==> src/rtl/serpent_lt_pipe.sv <==
// serpent_lt_pipe: pipelined Serpent linear transform over LANES 128-bit blocks with valid/ready flow control
// Ports: i_clk/i_rst_n (async active-low reset); i_valid/o_ready/i_inv/i_data input beat;
// o_valid/i_ready/o_data output beat; o_busy = any stage holds a beat.
// Optional: define SERPENT_LT_INV_EN to build the per-beat inverse transform selected by i_inv.
module serpent_lt_pipe #(
  parameter int LANES = 1,
  parameter int PIPE_DEPTH = 2
) (
  input  logic                 i_clk,
  input  logic                 i_rst_n,
  input  logic                 i_valid,
  output logic                 o_ready,
  input  logic                 i_inv,
  input  logic [128*LANES-1:0] i_data,
  output logic                 o_valid,
  input  logic                 i_ready,
  output logic [128*LANES-1:0] o_data,
  output logic                 o_busy
);
  localparam int W = 128 * LANES;
  localparam int STEPS = 5;
  function automatic logic [31:0] rol(input logic [31:0] x, input int n);
    return (x << n) | (x >> (32 - n));
  endfunction
  function automatic logic [127:0] lt_step(input logic [127:0] b, input int k, input logic inv);
    logic [31:0] x0, x1, x2, x3;
    {x3, x2, x1, x0} = b;
    if (!inv) begin
      case (k)
        0: begin x0 = rol(x0, 13); x2 = rol(x2, 3); end
        1: begin x1 = x1 ^ x0 ^ x2; x3 = x3 ^ x2 ^ (x0 << 3); end
        2: begin x1 = rol(x1, 1); x3 = rol(x3, 7); end
        3: begin x0 = x0 ^ x1 ^ x3; x2 = x2 ^ x3 ^ (x1 << 7); end
        default: begin x0 = rol(x0, 5); x2 = rol(x2, 22); end
      endcase
    end else begin
      case (k)
        0: begin x2 = rol(x2, 10); x0 = rol(x0, 27); end
        1: begin x2 = x2 ^ x3 ^ (x1 << 7); x0 = x0 ^ x1 ^ x3; end
        2: begin x3 = rol(x3, 25); x1 = rol(x1, 31); end
        3: begin x3 = x3 ^ x2 ^ (x0 << 3); x1 = x1 ^ x0 ^ x2; end
        default: begin x2 = rol(x2, 29); x0 = rol(x0, 19); end
      endcase
    end
    return {x3, x2, x1, x0};
  endfunction
  function automatic logic [W-1:0] stage_f(input logic [W-1:0] x, input int lo, input int hi, input logic inv);
    logic [127:0] b;
    logic [W-1:0] y;
    y = x;
    for (int l = 0; l < LANES; l++) begin
      b = x[128*l +: 128];
      for (int k = 0; k < STEPS; k++)
        if (k >= lo && k < hi) b = lt_step(b, k, inv);
      y[128*l +: 128] = b;
    end
    return y;
  endfunction
  logic [PIPE_DEPTH-1:0] v, adv;
  logic [W-1:0] dq [PIPE_DEPTH];
`ifndef SERPENT_LT_INV_EN
  logic unused_inv;
  assign unused_inv = i_inv;
`endif
  for (genvar g = 0; g < PIPE_DEPTH; g++) begin : g_stage
    // Steps [LO,HI) of the five-step sequence, spread evenly over the stages.
    localparam int LO = g * STEPS / PIPE_DEPTH;
    localparam int HI = (g + 1) * STEPS / PIPE_DEPTH;
    logic vin, iin, sv;
    logic [W-1:0] din, sd;
    if (g == 0) begin : g_head
      assign vin = i_valid;
      assign din = i_data;
`ifdef SERPENT_LT_INV_EN
      assign iin = i_inv;
`endif
    end else begin : g_body
      assign vin = v[g-1];
      assign din = dq[g-1];
`ifdef SERPENT_LT_INV_EN
      assign iin = g_stage[g-1].g_inv.si;
`endif
    end
`ifdef SERPENT_LT_INV_EN
    // The last stage's mode bit has no consumer, so it is only kept where a later stage reads it.
    if (g < PIPE_DEPTH - 1) begin : g_inv
      logic si;
      always_ff @(posedge i_clk or negedge i_rst_n)
        if (!i_rst_n) si <= 1'b0;
        else if (adv[g] && vin) si <= iin;
    end
`else
    assign iin = 1'b0;
`endif
    // A stage may move when any stage from here to the output is empty or the output is taken.
    assign adv[g] = i_ready | ~(&v[PIPE_DEPTH-1:g]);
    always_ff @(posedge i_clk or negedge i_rst_n)
      if (!i_rst_n) begin
        sv <= 1'b0;
        sd <= '0;
      end else if (adv[g]) begin
        sv <= vin;
        if (vin) sd <= stage_f(din, LO, HI, iin);
      end
    assign v[g] = sv;
    assign dq[g] = sd;
  end
  assign o_ready = adv[0];
  assign o_valid = v[PIPE_DEPTH-1];
  assign o_data = dq[PIPE_DEPTH-1];
  assign o_busy = |v;
endmodule
==> config.mk <==
export PLATFORM = ihp-sg13g2
export DESIGN_NAME = serpent_lt_pipe
export DESIGN_NICKNAME = d
export VERILOG_FILES = /design/src/rtl/serpent_lt_pipe.sv
export SDC_FILE = /design/constraint.sdc
export NUM_CORES = 1
export LEC_CHECK = 0
export ABC_AREA = 0
export BUFFER_PORTS_ARGS = -buffer_cell sg13g2_buf_1
export CORE_MARGIN = 20
export CORE_UTILIZATION = 25
export DETAILED_ROUTE_END_ITERATION = 6
export HOLD_SLACK_MARGIN = 0.02
export SETUP_SLACK_MARGIN = 0.3
export SYNTH_ARGS = -nofsm -noshare
export SYNTH_HDL_FRONTEND = slang
export SYNTH_SLANG_ARGS = --single-unit
==> constraint.sdc <==
create_clock -name i_clk -period 1.12 [get_ports i_clk]
set_clock_uncertainty 0.1 [all_clocks]
set_input_delay 0.056 -clock i_clk [delete_from_list [all_inputs] [get_ports i_clk]]
set_output_delay 0.056 -clock i_clk [all_outputs]
set_load 0.05 [all_outputs]
* After elaboration in Yosys (flattened, before gate mapping)
Index checks and enable logic that the tools add are counted.
** Word-level totals
- Register bits :: 258
- Output and inout port bits :: 131
- Word-level logic and storage cells :: 38
** Cells by class
- Muxes and demuxes :: 12
- Bitwise operators :: 18
- Reduce and logical (&&, ||, !) cells :: 4
** Operators by type and width (count)
- 32-bit two-way mux :: 12
- 32-bit XOR :: 8
- 32-bit by 1-bit OR with 32-bit output :: 1
- 32-bit by 13-bit OR with 32-bit output :: 1
- 32-bit by 22-bit OR with 32-bit output :: 1
- 32-bit by 3-bit OR with 32-bit output :: 1
- 32-bit by 5-bit OR with 32-bit output :: 1
- 32-bit by 7-bit OR with 32-bit output :: 1
- 2-bit AND reduction :: 3
- 1-bit NOT :: 2
- 1-bit OR :: 2
- 2-bit OR reduction :: 1

* Longest topological paths before layout
Gate-level depths: netlist of the first run.
- Depth in word-level cells :: 8
- Depth in mapped cells :: 5

* Least setup slack after synthesis of the first run
Ideal clock, no wire load.
- Path type :: register -> register
- Start :: reg g_stage[1].sv (netlist: o_valid)
- End :: reg g_stage[0].sd[121]
- Library setup time :: 0.122 ns
- Arrival time :: 1.370 ns
- Data required time :: 0.898 ns
- Slack :: -0.472 ns
- Stages on the path, launching flop included :: 6
- Buffers on the path :: 2
- Period minus slack after synthesis :: 1.592 ns
- Cell sequence :: dfrbpq_1 nand3b_1 nand2_2 buf_16 buf_16 mux2_1
** On the way
- Cells in the longest elaborated chain, start to end :: 4
** Ends and longest elaborated chain
- start, declared :: line 69 : logic vin, iin, sv;
- start signal, assigned :: line 102 : sv <= vin;
- 2-bit AND reduction :: line 96 : assign adv[g] = i_ready | ~(&v[PIPE_DEPTH-1:g]);
- 1-bit NOT :: line 96
- 1-bit OR :: line 96
- named net o_ready :: line 12 : output logic o_ready,
- 2-bit AND reduction (no source line)
- end signal, assigned :: line 103 : if (vin) sd <= stage_f(din, LO, HI, iin);
- end, declared :: line 70 : logic [W-1:0] din, sd;
The timed path passes the listed nets, and every way through them passes these cells.
A chain may end at the register's enable or synchronous reset.

* Final worst setup path of the first run
- Start :: reg g_stage[1].sv (netlist: o_valid)
- End :: reg g_stage[1].sv (netlist: o_valid)
** On the way
- Cells in the longest elaborated chain, start to end :: 2
** Ends and longest elaborated chain (line)
- 1-bit NOT :: 96
- 1-bit OR :: 96
No other way between the ends.

==> impl_metrics.py, run 1 <==
metrics = {
    "status": {
        "status": "finished, final reports clean",
    },
    "power": {
        "netSwitchingPower_mw": 10.6,
        "p_leak_nw": 3740,
        "swShare_pct": 26.7,
        "clkPwrFrac_pct": 23.9,
        "combPwrFrac_pct": 30.3,
        "internal_power_mw": 29.2,
        "irDropWorstVdd_mv": 20.4,
        "p_per_area_nw_per_um2": 1240,
        "p_seq_share_pct": 45.8,
    },
    "die": {
        "rows": 77,
        "core_area_um2": 85800,
        "die_height_um": 335,
        "io_pins": 264,
        "nWellTaps": 0,
        "die_w_um": 335,
        "die_area_um2": 112000,
        "start_util_pct": 25.3,
    },
    "synthesis": {
        "ys_types": 12,
        "synth_cells": 795,
        "yosys-top-cells-count": "dfrbpq_1 (258), mux2_1 (256), xnor2_1 (236)",
        "synth.most_common_cell": "dfrbpq_1",
        "synth-seq-cells": 258,
        "synth_nets": 928,
        "syn_area_per_cell_um2": 27.3,
        "synth_top_area_share_pct": 58.1,
        "yosysWarnings": 1,
        "seq_area_frac_synth_pct": 58.1,
        "synth_ff_type": "dfrbpq_1",
        "yosysTopAreaCell": "dfrbpq_1",
        "synth_area_leaders": "dfrbpq_1 (58%), mux2_1 (21%), xnor2_1 (16%)",
        "synthesis.area_um2": 21700,
    },
    "setup_path": {
        "cp-end-kind": "flop",
        "worst_ep_required_time_ns": 1.18,
        "crit_path_max_fanout": 3,
        "crit_arrival_ns": 1.14,
        "critical_path_class": "reg2reg",
        "cpPeakStageDelay_ns": 0.19,
        "start_kind": "flop",
        "path_cells": "nand2b_1, buf_1, buf_1, buf_1, buf_1, buf_1, buf_1, buf_1, buf_1, nand2b_1",
        "cpMaxStageDelayCell": "dfrbpq_2",
        "cp_common_cell": "buf_1",
    },
    "clock_tree": {
        "cts_tree": "done",
        "root_buffer": "buf_16",
        "clock_path_buffers": 3,
        "cts.sinks": 258,
        "cts_made_buffers": 42,
        "clock_latency_ns": 0.27,
        "htreeDepth": 3,
        "clk_pin_slew_ns": 0.03,
    },
    "finish": {
        "n_antenna_cell": 0,
        "final_core_util_pct": 37.4,
        "layout-drive-gt1-share_pct": 23.5,
        "area_growth_syn_to_layout_pct": 47.4,
        "num-nets-final": 1465,
        "fill_cells": 4977,
        "stdcell_count": 1338,
        "finish.instance_area_um2": 32100,
    },
    "sta": {
        "tightest_slew_ns": 0.248,
        "fin_crit_sh_pct": 96.7,
        "slew_viol_final": 0,
        "slew_headroom_pct": 90.1,
        "rsz0062_at_grt": "yes",
        "hold_slack_ns": 0.0513,
        "setup_viol": 0,
        "hold_violations": 0,
        "tns_ns": 0,
        "max_freq_mhz": 923,
        "drv_fanout": 0,
        "min_period_ns": 1.08,
    },
    "placed_design": {
        "dp_hpwl_um": 42700,
        "port_buffers": 262,
        "numPlacedInstances": 1152,
        "place_area_um2": 24500,
        "gp_congestion": 0.554,
    },
    "grt": {
        "grt_pass1_vias": 8743,
        "track_usage_pct": 6.33,
        "grt_max_degree": 9,
        "grt_antenna_before_repair": 0,
        "overflow": 0,
        "grt_pass1_wl_um": 77500,
    },
    "drt": {
        "drt_iter0_drc": 266,
        "vias_per_cell": 5.82,
        "metal2_length_um": 29900,
        "drt_first_pass_iters": 4,
        "vias": 7791,
        "drc": 0,
        "wl_metal4_um": 490,
        "drt.antenna.violating_nets": 0,
        "totalWireLength_um": 55900,
        "wl_per_cell_um": 41.8,
        "route.metal3.wl_um": 25600,
    },
    "job": {
        "max_cap_viol_count": 0,
    },
    "worst_hold_path": {
        "hold_path_class": "in2reg",
    },
}
[path summary, 6_finish.rpt]
path                                                  end              startpoint  depth (start not counted)  slack (ns)
min reg2reg                        o_data[80]$_DFFE_PN0P_  o_data[80]$_DFFE_PN0P_                          1        0.22
min in group asynchronous  g_stage[0].sd[120]$_DFFE_PN0P_                 i_rst_n                          3        0.10
max                                   o_valid$_DFFE_PN0P_     o_valid$_DFFE_PN0P_                         10        0.04
max reg2reg                           o_valid$_DFFE_PN0P_     o_valid$_DFFE_PN0P_                         10        0.04
min                        g_stage[0].sd[124]$_DFFE_PN0P_              i_data[89]                          3        0.05
max in group asynchronous   g_stage[0].sd[71]$_DFFE_PN0P_                 i_rst_n                          3        0.40
[worst max-delay path, delay by kind of cell (launching register included)]
kind                   cells  cell delay, ns
flip-flops                 1            0.19
buffers and inverters      8            0.54
AND/OR/NAND/NOR            2            0.13
[cells by family (layout without fill, tap and decap cells)]
group | Yosys count | in the layout | synth area share, %
xor gates and xnor gates | 246 | 246 | 16.4
buffers and inverters | 28 | 571 | 3.75
DFF | 258 | 258 | 58.1
muxes | 256 | 256 | 21.4
and+or+nand+nor | 7 | 7 | 0.334
[power groups by stage]
stage	Combinational (mW)	Sequential, mW	Clock (mW)
4_1_cts	10.9	18.0	9.56
2_1_floorplan	3.46	20.4	0
3_3_place_gp	8.85	17.9	0
5_1_grt	12.6	18.6	9.89
3_5_place_dp	8.91	17.9	0
6_report	12.1	18.3	9.51
[registers in the layout (all words and copies together), names as in the netlist]
register	cells
o_data	128
g_stage.sv	1
o_valid	1
g_stage.sd	128
[per-layer routing]
layer | part of all wire [%] | track usage, % | vias to the layer above
Metal5 | 0 | 0 | -
Metal4 | 0.88 | 0 | 0
Metal3 | 46 | 10.6 | 72
Metal2 | 53 | 15.1 | 3719
Metal1 | - | - | 4000
[layout make-up]
cell class	instances	area (um2)	share of cell area (%)
repair buffers	521	8790	27.4
multi-input cells	509	8290	25.9
flip-flops and latches	258	12700	39.6
clock buffers	50	2270	7.08
[stage by stage]
stage	setup slack, ns	power (mW)
3_5_place_dp	-0.000872	26.8
4_1_cts	0.0105	38.5
6_report	0.0369	39.8
2_1_floorplan	-0.340	23.9
3_3_place_gp	-0.0139	26.7
5_1_grt	-0.0481	41.1
[timing repair]
action	in CTS	in global routing
resized for setup	330	155
endpoints found under the setup margin	387	368
hold buffers	106	0
hold endpoints to repair	108	0
setup buffers	18	12
pin swaps	3	3
gates cloned	0	0
[cells in the final DEF, fill, tap and decap left out]
| cell type | synthesis | layout |
|---|---|---|
| dfrbpq_2 | 0 | 35 |
| buf_1 | 0 | 188 |
| dfrbpq_1 | 258 | 223 |
| buf_8 | 2 | 111 |
| nand2b_1 | 3 | 3 |
| xor2_1 | 10 | 10 |
| xnor2_1 | 236 | 236 |
| buf_4 | 11 | 39 |
| dlygate4sd3_1 | 0 | 106 |
| buf_2 | 2 | 27 |
| or2_2 | 1 | 1 |
| mux2_1 | 256 | 256 |
| nand3b_1 | 1 | 1 |
| buf_16 | 13 | 100 |
| nand2_2 | 2 | 2 |
(Power assumes the default switching activity.)
==> run 2, diff against run 1 <==
--- a/config.mk
+++ b/config.mk
@@ -9,6 +9,7 @@
 export BUFFER_PORTS_ARGS = -buffer_cell sg13g2_buf_1
 export CORE_MARGIN = 20
 export CORE_UTILIZATION = 25
+export CTS_BUF_LIST = sg13g2_buf_4 sg13g2_buf_8
 export DETAILED_ROUTE_END_ITERATION = 6
 export HOLD_SLACK_MARGIN = 0.02
 export SETUP_SLACK_MARGIN = 0.3
==> run 2 against run 1 <==
Sequential power hardly changed. Wire length grew 1.9%. Register-to-register slack is essentially flat. Combinational power is 7% higher. Final cell count grew 2.6%. Flip-flop and latch count unchanged. Cell area fell by 0.44%. Clock power is 40% lower. Fmax grew 0.77%.
==> impl_metrics.py, run 2 (synthesized netlist as in run 1, its figures left out) <==
metrics = {
    "setup_path": {
        "start_kind": "flop",
        "crit_arrival_ns": 1.15,
        "cp-end-kind": "flop",
        "critical_path_class": "reg2reg",
        "crit_path_max_fanout": 8,
        "worst_ep_required_time_ns": 1.20,
    },
    "drt": {
        "wl_metal4_um": 493,
        "metal2_length_um": 30800,
        "route.metal3.wl_um": 25700,
        "drt.antenna.violating_nets": 0,
        "drc": 0,
        "drt_first_pass_iters": 5,
        "totalWireLength_um": 57000,
        "vias_per_cell": 5.73,
        "wl_per_cell_um": 41.5,
        "vias": 7870,
        "drt_iter0_drc": 274,
    },
    "grt": {
        "grt_antenna_before_repair": 0,
        "track_usage_pct": 6.50,
        "grt_pass1_vias": 8928,
        "overflow": 0,
        "grt_max_degree": 9,
        "grt_pass1_wl_um": 79600,
    },
    "placed_design": {
        "port_buffers": 262,
        "gp_congestion": 0.554,
        "dp_hpwl_um": 42700,
        "place_area_um2": 24500,
        "numPlacedInstances": 1152,
        "dp_worst_setup_slack_ns": -0.000872,
    },
    "clock_tree": {
        "clock_path_buffers": 3,
        "cts_tree": "done",
        "root_buffer": "buf_8",
        "clk_pin_slew_ns": 0.04,
        "clock_latency_ns": 0.31,
        "htreeDepth": 3,
        "cts.sinks": 258,
        "cts_made_buffers": 42,
    },
    "finish": {
        "num-nets-final": 1498,
        "layout-drive-gt1-share_pct": 29.4,
        "stdcell_count": 1373,
        "final_cell_mix": "mux2_1 (256), xnor2_1 (236), buf_1 (216), buf_8 (201), dfrbpq_1 (135)",
        "final_common_cell": "mux2_1",
        "fill_cells": 4986,
        "area_growth_syn_to_layout_pct": 46.8,
        "final_core_util_pct": 37.2,
        "n_antenna_cell": 0,
        "finish.instance_area_um2": 31900,
    },
    "die": {
        "die_area_um2": 112000,
        "core_area_um2": 85800,
        "io_pins": 264,
        "die_height_um": 335,
        "nWellTaps": 0,
        "die_w_um": 335,
        "start_util_pct": 25.3,
        "rows": 77,
    },
    "sta": {
        "fin_ws_ns": 0.0451,
        "slew_headroom_pct": 89.9,
        "min_period_ns": 1.07,
        "drv_fanout": 0,
        "max_freq_mhz": 930,
        "slew_viol_final": 0,
        "fin_crit_sh_pct": 96.0,
        "rsz0062_at_grt": "yes",
        "setup_viol": 0,
        "hold_violations": 0,
        "tightest_slew_ns": 0.254,
    },
    "power": {
        "netSwitchingPower_mw": 10.3,
        "clkPwrFrac_pct": 15.4,
        "p_seq_share_pct": 49.8,
        "irDropWorstVdd_mv": 16.6,
        "fin_total_pwr_mw": 37.3,
        "p_leak_nw": 3740,
        "internal_power_mw": 27.0,
        "combPwrFrac_pct": 34.8,
        "swShare_pct": 27.7,
        "p_per_area_nw_per_um2": 1170,
    },
    "job": {
        "max_cap_viol_count": 0,
    },
    "status": {
        "status": "finished, final reports clean",
    },
    "worst_hold_path": {
        "hold_path_class": "in2reg",
    },
}
==> run 2: cell count changes in the layout (fill, tap and decap cells not counted), moves of 28 or more <==
cell      previous run  this run
dfrbpq_2            35       123
dfrbpq_1           223       135
buf_1              188       216
buf_4               39         1
buf_16             100        53
buf_8              111       201
==> run 2: repair_timing <==
item / CTS / global route
hold buffers: 112 / 0
hold endpoints to repair: 112 / 0
setup buffers: 20 / 37
endpoints found under the setup margin: 387 / 371
gates resized for setup: 521 / 105
pin swaps: 3 / 2
==> run 2: critical path, stage by stage, from the launching register on <==
cell and delay, ns:
dfrbpq_1 0.18, buf_2 0.09, nand2_2 0.09, buf_16 0.12, buf_16 0.08, buf_16 0.07, buf_16 0.07, mux2_1 0.14
==> run 2: path summary, 6_finish.rpt <==
| path | start | endpoint | slack (ns) | cells after the start |
|---|---|---|---|---|
| hold reg to reg | g_stage[0].sd[90]$_DFFE_PN0P_ | g_stage[0].sd[90]$_DFFE_PN0P_ | 0.23 | 1 |
| setup reg to reg | g_stage[0].sv$_DFFE_PN0P_ | o_data[87]$_DFFE_PN0P_ | 0.05 | 7 |
| hold / removal | i_data[53] | g_stage[0].sd[53]$_DFFE_PN0P_ | 0.03 | 3 |
| min in group asynchronous | i_rst_n | g_stage[0].sd[120]$_DFFE_PN0P_ | 0.08 | 3 |
| setup / recovery | g_stage[0].sv$_DFFE_PN0P_ | o_data[87]$_DFFE_PN0P_ | 0.05 | 7 |
| max in group asynchronous | i_rst_n | g_stage[0].sd[71]$_DFFE_PN0P_ | 0.45 | 3 |
==> run 2: layout make-up <==
class | count | area (um2) | area share, %
flip-flops and latches | 258 | 12900 | 40.3
clock buffers | 49 | 1160 | 3.62
multi-input cells | 509 | 8290 | 26.0
clock inverters | 3 | 21.8 | 0.0682
repair buffers | 554 | 9580 | 30.0
==> run 2: routing by layer <==
layer,part of all wire (%),GRT usage (%),vias to the layer above
Metal3,45,10.7,53
Metal4,0.86,0.0417,2
Metal2,54,15.7,3748
Metal5,0.0053,0,-
Metal1,-,-,4067
==> run 2: metrics by stage <==
| step | setup TNS (ns) | hold WS (ns) |
|---|---|---|
| after CTS | 0 | -0.0887 |
| after global placement | -0.118 | 0.143 |
| after floorplan | -42.70 | 0.0528 |
| final | 0 | 0.0285 |
| after global routing | -2.58 | 0.0262 |
| after detailed placement | -0.00139 | 0.146 |
==> run 2: power by group through the flow <==
stage	Sequential (mW)	Combinational (mW)	Clock [mW]
5_1_grt	18.9	13.6	6.13
3_3_place_gp	17.9	8.85	0
4_1_cts	18.4	12.4	5.79
6_report	18.6	13.0	5.75
2_1_floorplan	20.4	3.46	0
3_5_place_dp	17.9	8.91	0
==> run 3, diff against run 2 <==
--- a/config.mk
+++ b/config.mk
@@ -8,7 +8,7 @@
 export ABC_AREA = 0
 export BUFFER_PORTS_ARGS = -buffer_cell sg13g2_buf_1
 export CORE_MARGIN = 20
-export CORE_UTILIZATION = 25
+export CORE_UTILIZATION = 40
 export CTS_BUF_LIST = sg13g2_buf_4 sg13g2_buf_8
 export DETAILED_ROUTE_END_ITERATION = 6
 export HOLD_SLACK_MARGIN = 0.02
==> run 3 against run 2 <==
The flow now finishes with violations (negative hold slack). Critical endpoint is now o_data[124]$_DFFE_PN0P_. Critical path depth is 1 lower. Final cell count is 3.6% lower. Count of clock-buffer cells in the layout is the same. Via count decreased by 4.5%. Non-clock buffer count shrank 49. Die area is 33% lower. Sequential power down 3%. Wire length shrank 14%. Largest power group unchanged. Core utilization increased by 21 points. Cell area down 3.4%. Hold slack worse by 0.046 ns.
==> impl_metrics.py, run 3 (synthesized netlist as in run 1, its figures left out) <==
metrics = {
    "status": {
        "status": "complete, but fails checks",
        "violations": "negative hold slack",
    },
    "setup_path": {
        "cp_common_cell": "buf_16",
        "start_kind": "flop",
        "rr_worst_depth": 6,
        "cpMaxStageDelayCell": "dfrbpq_2",
        "r2r_slack_ns": 0.05,
        "cpPeakStageDelay_ns": 0.20,
        "cp-end-kind": "flop",
        "regToRegStartpoint": "g_stage[0].sv$_DFFE_PN0P_",
        "crit_path_max_fanout": 7,
        "path_cells": "buf_1, nand2_2, buf_8, buf_16, buf_16, mux2_1",
        "worst_ep_required_time_ns": 1.17,
        "crit_arrival_ns": 1.12,
        "critical_path_class": "reg2reg",
        "r2r-end": "o_data[124]$_DFFE_PN0P_",
    },
    "job": {
        "max_cap_viol_count": 0,
    },
    "finish": {
        "num-nets-final": 1449,
        "n_antenna_cell": 0,
        "area_growth_syn_to_layout_pct": 41.8,
        "layout-drive-gt1-share_pct": 22.7,
        "fill_cells": 2425,
        "finish.instance_area_um2": 30800,
        "final_cell_mix": "mux2_1 (256), xnor2_1 (236), dfrbpq_1 (236), buf_1 (175), buf_8 (159)",
        "final_core_util_pct": 58.4,
        "final_common_cell": "mux2_1",
    },
    "die": {
        "die_height_um": 273,
        "rows": 60,
        "io_pins": 264,
        "core_area_um2": 52800,
        "die_area_um2": 74600,
        "start_util_pct": 41.2,
        "nWellTaps": 0,
        "die_w_um": 273,
    },
    "drt": {
        "drc": 0,
        "drt_iter0_drc": 276,
        "totalWireLength_um": 49200,
        "vias": 7512,
        "drt.antenna.violating_nets": 0,
        "wl_per_cell_um": 37.2,
        "vias_per_cell": 5.68,
        "drt_first_pass_iters": 4,
    },
    "sta": {
        "rsz0062_at_grt": "yes",
        "drv_fanout": 0,
        "setup_viol": 0,
        "fin_ws_ns": 0.0549,
        "hold_slack_ns": -0.0171,
        "tns_ns": 0,
        "tightest_slew_ns": 0.219,
        "fin_crit_sh_pct": 95.1,
        "slew_headroom_pct": 91.3,
        "slew_viol_final": 0,
        "hold_violations": 1,
        "max_freq_mhz": 939,
        "min_period_ns": 1.07,
    },
    "worst_hold_path": {
        "holdPathStages": 4,
        "hold_path_class": "in2reg",
        "hp-start": "i_ready",
        "worstHoldEndpoint": "o_valid$_DFFE_PN0P_",
    },
    "clock_tree": {
        "clk_pin_slew_ns": 0.03,
        "cts_made_buffers": 42,
        "clock_latency_ns": 0.28,
        "clock_path_buffers": 3,
        "root_buffer": "buf_8",
        "htreeDepth": 3,
        "cts.sinks": 258,
        "cts_tree": "done",
    },
    "placed_design": {
        "port_buffers": 262,
        "gp_congestion": 0.555,
        "place_area_um2": 24400,
        "dp_hpwl_um": 36700,
        "dp_worst_setup_slack_ns": 0.0260,
    },
    "grt": {
        "grt_max_degree": 9,
        "track_usage_pct": 8.43,
        "grt_antenna_before_repair": 0,
        "grt_pass1_wl_um": 69700,
        "overflow": 0,
        "grt_pass1_vias": 8577,
    },
    "power": {
        "p_per_area_nw_per_um2": 1160,
        "p_leak_nw": 1730,
        "irDropWorstVdd_mv": 10.2,
    },
}
==> run 3: cell count changes in the layout (fill, tap and decap cells not counted), moves of 3 or more <==
cell / change
buf_4: +40
dfrbpq_1: +101
buf_8: -42
dlygate4sd3_1: -7
buf_1: -41
dfrbpq_2: -101
buf_2: +3
inv_2: -3
==> run 3: routing by layer <==
| layer | vias to the layer above | GRT usage (%) | routed length [um] |
|---|---|---|---|
| Metal2 | 3485 | 20.4 | 26700 |
| Metal3 | 49 | 13.9 | 21900 |
| Metal4 | 0 | 0.0406 | 611 |
| Metal5 | - | 0 | 0 |
| Metal1 | 3978 | - | - |
==> run 3: metrics by stage <==
stage	cells	power, mW
after floorplan	795	23.9
after global routing	1323	36.9
after detailed placement	1138	26.5
after global placement	1138	26.4
final	1323	35.6
after CTS	1315	33.6
==> run 3: worst max-delay path, delay by kind of cell, from the launching register on <==
kind,cells,cell delay (ns)
flip-flops,1,0.20
buffers and inverters,4,0.38
multiplexers,1,0.15
AND/OR/NAND/NOR,1,0.10
==> run 3: what timing repair did <==
action                                  4_1_cts  5_1_grt
endpoints found under the hold margin       109        2
gates resized for setup                     272      208
setup buffers                                22        7
hold buffers                                104        1
endpoints found under the setup margin      386      388
pin swaps                                     2        2
==> run 3: worst max-delay path by stage <==
stage | startpoint | to | slack [ns] | cells past startpoint
after floorplan | o_valid$_DFFE_PN0P_ | g_stage[0].sd[121]$_DFFE_PN0P_ | -0.34 | 5
after global placement | o_valid$_DFFE_PN0P_ | o_data[26]$_DFFE_PN0P_ | 0.04 | 6
after detailed placement | o_valid$_DFFE_PN0P_ | o_data[78]$_DFFE_PN0P_ | 0.03 | 6
after CTS | g_stage[0].sv$_DFFE_PN0P_ | g_stage[0].sd[81]$_DFFE_PN0P_ | 0.06 | 6
after global routing | o_valid$_DFFE_PN0P_ | g_stage[0].sd[27]$_DFFE_PN0P_ | -0.02 | 6
final | g_stage[0].sv$_DFFE_PN0P_ | o_data[124]$_DFFE_PN0P_ | 0.05 | 6
==> run 3: final cells by class <==
class / count / area [um2] / share of cell area (%)
clock buffers: 49 / 1160 / 3.75
clock inverters: 2 / 16.3 / 0.0530
multi-input cells: 509 / 8290 / 26.9
flip-flops and latches: 258 / 12700 / 41.1
repair buffers: 505 / 8700 / 28.2
==> run 3: power breakdown <==
group	internal (mW)	switching [mW]
registers	16.2	1.84
clock network	3.23	2.38
logic	6.50	5.48
